## config.mk

```make
export PLATFORM = asap7
export DESIGN_NAME = axi4l_master
export DESIGN_NICKNAME = d
export VERILOG_FILES = /design/src/rtl/axi4l_master.sv
export SDC_FILE = /design/constraint.sdc
export NUM_CORES = 1
export LEC_CHECK = 0
export ABC_AREA = 1
export BUFFER_PORTS_ARGS = -buffer_cell BUFx4_ASAP7_75t_R
export CORE_ASPECT_RATIO = 0.9
export CORE_UTILIZATION = 53
export CORNER = BC
export CTS_BUF_LIST = BUFx4_ASAP7_75t_R
export DETAILED_ROUTE_END_ITERATION = 10
export GPL_TIMING_DRIVEN = 0
export PLACE_DENSITY = 0.89
export SYNTH_ARGS = -nofsm -noshare
export SYNTH_HDL_FRONTEND = slang
export SYNTH_SLANG_ARGS = --single-unit
```

## constraint.sdc

```tcl
# times in ps, capacitances in fF
create_clock -name clk -period 535 [get_ports clk]
set_input_delay 107 -clock clk [delete_from_list [all_inputs] [get_ports clk]]
set_output_delay 107 -clock clk [all_outputs]
set_load 1 [all_outputs]
```

## src/rtl/axi4l_master.sv

```systemverilog
// AXI4-Lite initiator: converts one core load/store request into a single AXI4-Lite
// read or write transaction, one outstanding at a time.
module axi4l_master (
   input  logic        clk,
   input  logic        rst_n,
   input  logic        mem_req_i,
   input  logic        mem_we_i,
   input  logic [31:0] mem_addr_i,
   input  logic [31:0] mem_wdata_i,
   input  logic [3:0]  mem_wstrb_i,
   output logic        mem_rdy_o,
   output logic        mem_done_o,
   output logic [31:0] mem_rdata_o,
   output logic        mem_err_o,
   output logic [31:0] m_axi_awaddr,
   output logic [2:0]  m_axi_awprot,
   output logic        m_axi_awvalid,
   input  logic        m_axi_awready,
   output logic [31:0] m_axi_wdata,
   output logic [3:0]  m_axi_wstrb,
   output logic        m_axi_wvalid,
   input  logic        m_axi_wready,
   input  logic [1:0]  m_axi_bresp,
   input  logic        m_axi_bvalid,
   output logic        m_axi_bready,
   output logic [31:0] m_axi_araddr,
   output logic [2:0]  m_axi_arprot,
   output logic        m_axi_arvalid,
   input  logic        m_axi_arready,
   input  logic [31:0] m_axi_rdata,
   input  logic [1:0]  m_axi_rresp,
   input  logic        m_axi_rvalid,
   output logic        m_axi_rready
);

   localparam int MemAddrBus = 32;
   localparam int MemBus     = 32;

   typedef enum logic [2:0] {
      IDLE,
      WADDR,
      WRESP,
      RADDR,
      RDATA,
      DONE
   } state_t;

   state_t                  state_q, state_d;
   logic [MemAddrBus-1:0]   addr_q, addr_d;
   logic [MemBus-1:0]       wdata_q, wdata_d;
   logic [MemBus/8-1:0]     wstrb_q, wstrb_d;
   logic                    awvalid_q, awvalid_d;
   logic                    wvalid_q, wvalid_d;
   logic                    arvalid_q, arvalid_d;
   logic [MemBus-1:0]       rdata_q, rdata_d;
   logic                    err_q, err_d;

   always_ff @(posedge clk) begin
      if (!rst_n) begin
         state_q   <= IDLE;
         addr_q    <= '0;
         wdata_q   <= '0;
         wstrb_q   <= '0;
         awvalid_q <= 1'b0;
         wvalid_q  <= 1'b0;
         arvalid_q <= 1'b0;
         rdata_q   <= '0;
         err_q     <= 1'b0;
      end else begin
         state_q   <= state_d;
         addr_q    <= addr_d;
         wdata_q   <= wdata_d;
         wstrb_q   <= wstrb_d;
         awvalid_q <= awvalid_d;
         wvalid_q  <= wvalid_d;
         arvalid_q <= arvalid_d;
         rdata_q   <= rdata_d;
         err_q     <= err_d;
      end
   end

   always_comb begin
      state_d   = state_q;
      addr_d    = addr_q;
      wdata_d   = wdata_q;
      wstrb_d   = wstrb_q;
      awvalid_d = awvalid_q;
      wvalid_d  = wvalid_q;
      arvalid_d = arvalid_q;
      rdata_d   = rdata_q;
      err_d     = err_q;
      case (state_q)
         IDLE: begin
            if (mem_req_i) begin
               addr_d  = mem_addr_i;
               wdata_d = mem_wdata_i;
               wstrb_d = mem_wstrb_i;
               if (mem_we_i) begin
                  state_d   = WADDR;
                  awvalid_d = 1'b1;
                  wvalid_d  = 1'b1;
               end else begin
                  state_d   = RADDR;
                  arvalid_d = 1'b1;
               end
            end
         end
         // AW and W retire independently; leave once neither is still pending
         WADDR: begin
            if (awvalid_q && m_axi_awready) awvalid_d = 1'b0;
            if (wvalid_q && m_axi_wready)   wvalid_d  = 1'b0;
            if ((!awvalid_q || m_axi_awready) && (!wvalid_q || m_axi_wready)) begin
               state_d = WRESP;
            end
         end
         WRESP: begin
            if (m_axi_bvalid) begin
               err_d   = m_axi_bresp[1];
               state_d = DONE;
            end
         end
         RADDR: begin
            if (m_axi_arready) begin
               arvalid_d = 1'b0;
               state_d   = RDATA;
            end
         end
         RDATA: begin
            if (m_axi_rvalid) begin
               rdata_d = m_axi_rdata;
               err_d   = m_axi_rresp[1];
               state_d = DONE;
            end
         end
         DONE:    state_d = IDLE;
         default: state_d = IDLE;
      endcase
   end

   assign mem_rdy_o     = (state_q == IDLE);
   assign mem_done_o    = (state_q == DONE);
   assign mem_rdata_o   = rdata_q;
   assign mem_err_o     = err_q;
   assign m_axi_awaddr  = addr_q;
   assign m_axi_awprot  = 3'b000;
   assign m_axi_awvalid = awvalid_q;
   assign m_axi_wdata   = wdata_q;
   assign m_axi_wstrb   = wstrb_q;
   assign m_axi_wvalid  = wvalid_q;
   assign m_axi_bready  = (state_q == WRESP);
   assign m_axi_araddr  = addr_q;
   assign m_axi_arprot  = 3'b000;
   assign m_axi_arvalid = arvalid_q;
   assign m_axi_rready  = (state_q == RDATA);

endmodule
```

==> results.json, run 1 <==
{
  "finalHoldViolCount": 0,
  "multi_input_area_um2": 25.7,
  "synth-seq-area-share_pct": 46.1,
  "clockBufferDepth": 2,
  "tightest_slew_ps": 52.8,
  "dieArea_um2": 177,
  "placed_area_um2": 95.6,
  "power.static_leakage_uw": 0.0645,
  "antenna_cells": 0,
  "ant_nets": 0,
  "startpoint_type": "register",
  "drc": 0,
  "core.rowCount": 39,
  "wl_m4_um": 283,
  "drv_cap": 0,
  "crit_path_max_fanout": 5,
  "cts.sinks": 107,
  "synthFlopType": "DFFHQNx1",
  "relSlewSlack_pct": 83.5,
  "crit_type": "register to output pin",
  "floorplan.initialDensity_pct": 54.1,
  "dieWidth_um": 13.9,
  "cts_inserted_buffers": 9,
  "setup_tns_ps": 0,
  "clkLatencyLatePin_ps": 49,
  "via_per_inst": 6.20,
  "grt_max_degree": 17,
  "n_fill_cell": 603,
  "cts_tree": "built",
  "hold_path_class": "register to register",
  "hold_buffers": 0,
  "drv_slew": 0,
  "grt_setup_unrepaired": "false",
  "gp_congestion": 0.604,
  "fin_nets": 920,
  "clkTransAtPathRegs_ps": 21,
  "cts_setup_buffers": 0,
  "ys_warn_count": 1,
  "fmax_ghz": 3.48,
  "async_reset_ff_share_pct": 0,
  "die_h_um": 12.7,
  "area_growth_pct": 43.2,
  "routedWlPerCell_um": 1.91,
  "required_ps": 428,
  "fin_skew_ps": 2.72,
  "grt_pass1_vias": 5455,
  "core-area_um2": 125,
  "setup_violations": 0,
  "yosysUniqueCellTypes": 24,
  "fin_area_um2": 97.0,
  "grt_pass1_wl_um": 2630,
  "route.m3.wl_um": 734,
  "outcome": "finished, final reports clean",
  "post-route-period-util_pct": 53.8,
  "htreeDepth": 3,
  "endpoint_kind": "output pin",
  "regArea_um2": 31.2,
  "vdd_ir_drop_max_uv": 3520,
  "drt_wl_total_um": 1700,
  "drtIter0Drc": 54,
  "netlist_instances": 542,
  "root_buffer": "BUFx4",
  "vias": 5512,
  "p_per_area_nw_per_um2": 13300,
  "numPortBuffers": 249,
  "grt_overflow": 0,
  "synth-seq-cells": 107,
  "drive_gt1_share_pct": 63.1,
  "syn_area_um2": 67.7,
  "dp_hpwl_um": 1400,
  "boundaryPins": 259,
  "grt_usage_pct": 11.6,
  "wl_m2_um": 569,
  "syn_avg_cell_area_um2": 0.125,
  "dr.pass1.iters": 3,
  "post-route-min-period_ps": 288,
  "crit_arrival_ps": 181,
  "cts_resized": 0
}
critical path, cell delays in order (launching register included):
cell,delay [ps]
DFFHQNx1,58
INVx1,23
NAND2x1,23
INVx1,8
BUFx4,19
cell type report:
type	instances	share of cell area, %
flip-flops and latches	107	32.2
multi-input cells	246	26.6
repair buffers	249	26.2
plain buffers	69	5.67
inverters	119	5.41
well taps	78	2.35
clock buffers	9	0.947
clock inverters	6	0.421
tie cells	6	0.271
synthesized netlist by cell type (3+ instances only):
library cell | number | area, µm²
NOR2x2 | 3 | 0.437
NOR2x1 | 7 | 0.612
BUFx6f | 6 | 0.875
INVx1 | 117 | 5.12
AOI21x1 | 5 | 0.583
DFFHQNx1 | 107 | 31.2
OA211x2 | 32 | 3.73
AO21x1 | 4 | 0.350
NAND2x1 | 41 | 3.59
OA21x2 | 137 | 14.0
BUFx2 | 61 | 4.45
NAND3x1 | 5 | 0.802
power by group:
group | switching, µW | internal (µW)
combinational | 267 | 397
clock | 98.3 | 45.8
sequential | 35.6 | 448
total | 401 | 891
layout by cell type, fill, tap and decap left out, types with 6 or more instances in the layout:
| cell | count |
|---|---|
| TIELOx1 | 6 |
| DFFHQNx1 | 107 |
| INVx1 | 117 |
| BUFx6f | 6 |
| OA21x2 | 137 |
| BUFx2 | 61 |
| NAND2x1 | 41 |
| BUFx4 | 258 |
| NOR2x1 | 7 |
| OA211x2 | 32 |
cell families (layout without fill, tap and decap cells):
| logic type | after synthesis | in the layout | share of synthesized area [%] |
|---|---|---|---|
| AOI/OAI and AO/OA | 184 | 184 | 28.9 |
| buffers and inverters | 188 | 452 | 15.9 |
| DFF | 107 | 107 | 46.1 |
| other | 1 | 6 | 0.0646 |
| and+or+nand+nor | 62 | 62 | 9.06 |
layer usage:
layer  up-vias  GRT usage [%]  share of wire [%]
M2        2773           23.0                 33
M7           -              0                  0
M6           0              0                  0
M4         126           8.19                 17
M5           0           5.37                6.5
M3         422           21.0                 43
M1        2191              -                  -
path summary, 6_finish.rpt:
kind | start | endpoint | slack (ps) | depth (start not counted)
worst max register to register | state_q[2] | m_axi_wstrb[1] | 341 | 7
worst min register to register | m_axi_arvalid | m_axi_arvalid | 45 | 3
worst max-delay path | state_q[1] | m_axi_bready | 247 | 4
worst min-delay path | m_axi_arvalid | m_axi_arvalid | 45 | 3
registers in the layout, summed over array words and instances, names as in the netlist:
register       count
m_axi_araddr      32
m_axi_wdata       32
mem_err_o          1
m_axi_wstrb        4
m_axi_wvalid       1
mem_rdata_o       32
m_axi_awvalid      1
m_axi_arvalid      1
state_q            3
per-stage QoR:
| stage | hold slack [ps] | power, µW | worst slack [ps] | std cells | util (%) |
|---|---|---|---|---|---|
| floorplan | 43.6 | 897 | 328 | 547 | - |
| global placement | 45.1 | 1150 | 305 | 874 | 76.5 |
| detailed placement | 45.6 | 1160 | 304 | 874 | 76.5 |
| CTS | 46.0 | 1300 | 247 | 889 | 77.5 |
| global route | 49.2 | 1330 | 237 | 889 | 77.5 |
| finish | 45.3 | 1290 | 247 | 889 | 77.5 |
(Power assumes the default switching activity.)
==> inputs of run 2 (changes only) <==
ABC_AREA = 0   (was 1)
CORE_UTILIZATION = 44   (was 53)
PLACE_DENSITY = 0.79   (was 0.89)
clock period = 259 ps   (was 535 ps; I/O delays follow)
==> results.json, run 2 <==
{
  "fin_nets": 919,
  "regArea_um2": 31.2,
  "crit_path_max_fanout": 10,
  "n_fill_cell": 804,
  "antenna_cells": 0,
  "tightest_slew_ps": 30.7,
  "vias": 5855,
  "clkTransAtPathRegs_ps": 22,
  "drt_wl_total_um": 1800,
  "numPortBuffers": 248,
  "fmax_ghz": 3.95,
  "power.static_leakage_uw": 0.0636,
  "via_per_inst": 6.53,
  "clkLatencyLatePin_ps": 49,
  "vdd_ir_drop_max_uv": 10300,
  "cts_tree": "built",
  "r2r.worst_path.cells": 7,
  "setup_violations": 0,
  "drv_cap": 0,
  "floorplan.initialDensity_pct": 44.6,
  "ys_warn_count": 1,
  "crit_path_frequent_cell": "BUFx6f",
  "grt_pass1_vias": 5628,
  "required_ps": 207,
  "yosysUniqueCellTypes": 25,
  "cts.sinks": 107,
  "area_growth_pct": 44.1,
  "post-route-min-period_ps": 253,
  "rrSetupSlack_ps": 84,
  "netlist_instances": 540,
  "synth.area.top_cells": "DFFHQNx1 (46%), OA211x2 (18%), AO21x1 (13%)",
  "cts_inserted_buffers": 9,
  "drv_slew": 0,
  "gp_congestion": 0.574,
  "dr.pass1.iters": 4,
  "relSlewSlack_pct": 90.4,
  "yosys.cell_count.top_type": "INVx1",
  "grt_max_degree": 17,
  "startpoint_type": "register",
  "p_per_area_nw_per_um2": 29200,
  "holdPathStages": 3,
  "crit_type": "register to output pin",
  "slowest_delay_ps": 41,
  "path_cells": "BUFx6f > AND3x1 > BUFx6f > BUFx6f > BUFx6f > BUFx4",
  "syn_area_um2": 67.1,
  "synth_top_area_share_pct": 46.5,
  "hold_path_class": "input pin to register",
  "core.rowCount": 43,
  "synth-seq-area-share_pct": 46.5,
  "final_common_cell": "BUFx4",
  "htreeDepth": 3,
  "min-delay-start": "mem_we_i",
  "dieArea_um2": 206,
  "final_cell_mix": "BUFx4 (258), INVx1 (111), DFFHQNx1 (107)",
  "drtIter0Drc": 137,
  "ant_nets": 0,
  "die_h_um": 13.7,
  "yosysTopAreaCell": "DFFHQNx1",
  "dieWidth_um": 15.0,
  "core-area_um2": 150,
  "grt_pass1_wl_um": 2810,
  "synth-seq-cells": 107,
  "setup_tns_ps": 0,
  "grt_usage_pct": 10.5,
  "fin_hold_ws_ps": 23.0,
  "grt_overflow": 0,
  "worstHoldEndpoint": "m_axi_arvalid",
  "final_util_pct": 64.3,
  "crit_arrival_ps": 201,
  "fin_skew_ps": 2.47,
  "root_buffer": "BUFx4",
  "cp_slowest_cell": "DFFHQNx1",
  "clockBufferDepth": 2,
  "async_reset_ff_share_pct": 0,
  "boundaryPins": 259,
  "synth_commonest_cells": "INVx1 (111), DFFHQNx1 (107), OA211x2 (103), AO21x1 (102), BUFx2 (75)",
  "r2r_start": "state_q[0]",
  "endpoint_kind": "output pin",
  "drc": 0,
  "drive_gt1_share_pct": 57.2,
  "multi_input_area_um2": 24.3,
  "outcome": "finished, final reports clean",
  "synthFlopType": "DFFHQNx1",
  "grt_setup_unrepaired": "false",
  "routedWlPerCell_um": 2.01,
  "finalHoldViolCount": 0,
  "post-route-period-util_pct": 97.6,
  "reg2reg_to": "m_axi_wdata[6]",
  "hold_buffers": 0,
  "dp_hpwl_um": 1450,
  "syn_avg_cell_area_um2": 0.124
}
run 2: per-layer routing:
| metal | part of all wire (%) | global-route usage, % | routed length [µm] | vias up |
|---|---|---|---|---|
| M1 | - | - | - | 2290 |
| M2 | 37 | 23.0 | 661 | 2935 |
| M3 | 42 | 18.7 | 761 | 498 |
| M4 | 15 | 5.60 | 269 | 132 |
| M5 | 6.0 | 4.46 | 108 | 0 |
| M6 | 0 | 0 | 0 | 0 |
| M7 | 0 | 0 | 0 | - |
run 2: per-stage QoR:
stage	worst slack (ps)	cell area, µm²	std cells	total power, µW
5_1_grt	0.480	96.8	897	2920
4_1_cts	7.51	96.6	895	2830
6_report	6.15	96.8	897	2830
3_5_place_dp	63.5	95.2	879	2540
3_3_place_gp	63.7	95.2	879	2520
2_1_floorplan	88.7	67.4	545	1970
run 2: area by class of cell:
cell class,instances,share of cell area (%)
buffer,84,6.95
clock buffer,10,1.05
clock inverter,6,0.407
inverter,112,5.08
multi-input combinational,236,25.1
sequential,107,32.2
tap,86,2.59
tie,6,0.271
timing repair buffer,250,26.3
run 2: logic make-up after synthesis:
| logic type | after synthesis | synth area share (%) |
|---|---|---|
| and+or+nand+nor | 22 | 3.19 |
| other | 1 | 0.0651 |
| AOI/OAI and AO/OA | 214 | 32.9 |
| buffers and inverters | 196 | 17.3 |
| DFF | 107 | 46.5 |
run 2: critical path, delay by kind of cell, from the launching register on:
family	cells	cell delay [ps]
buffers and inverters	5	84
DFF	1	41
and+or+nand+nor	1	21
run 2: worst max-delay path by stage:
| stage | from | end | slack (ps) | cells after the start |
|---|---|---|---|---|
| 2_1_floorplan | state_q[1] | mem_rdy_o | 89 | 5 |
| 3_3_place_gp | state_q[1] | mem_rdy_o | 64 | 6 |
| 3_5_place_dp | state_q[1] | mem_rdy_o | 64 | 6 |
| 4_1_cts | state_q[1] | mem_rdy_o | 8 | 6 |
| 5_1_grt | state_q[2] | mem_rdy_o | 0.5 | 6 |
| 6_report | state_q[0] | mem_rdy_o | 6 | 6 |
run 2: timing repair:
| action | in CTS | in global routing |
|---|---|---|
| setup buffers | 0 | 2 |
| resized for setup | 0 | 0 |
| setup endpoints to repair | 0 | 1 |
run 2: power by group:
group	switching [µW]	internal (µW)
Combinational	604	927
Clock	208	102
Sequential	50.8	935
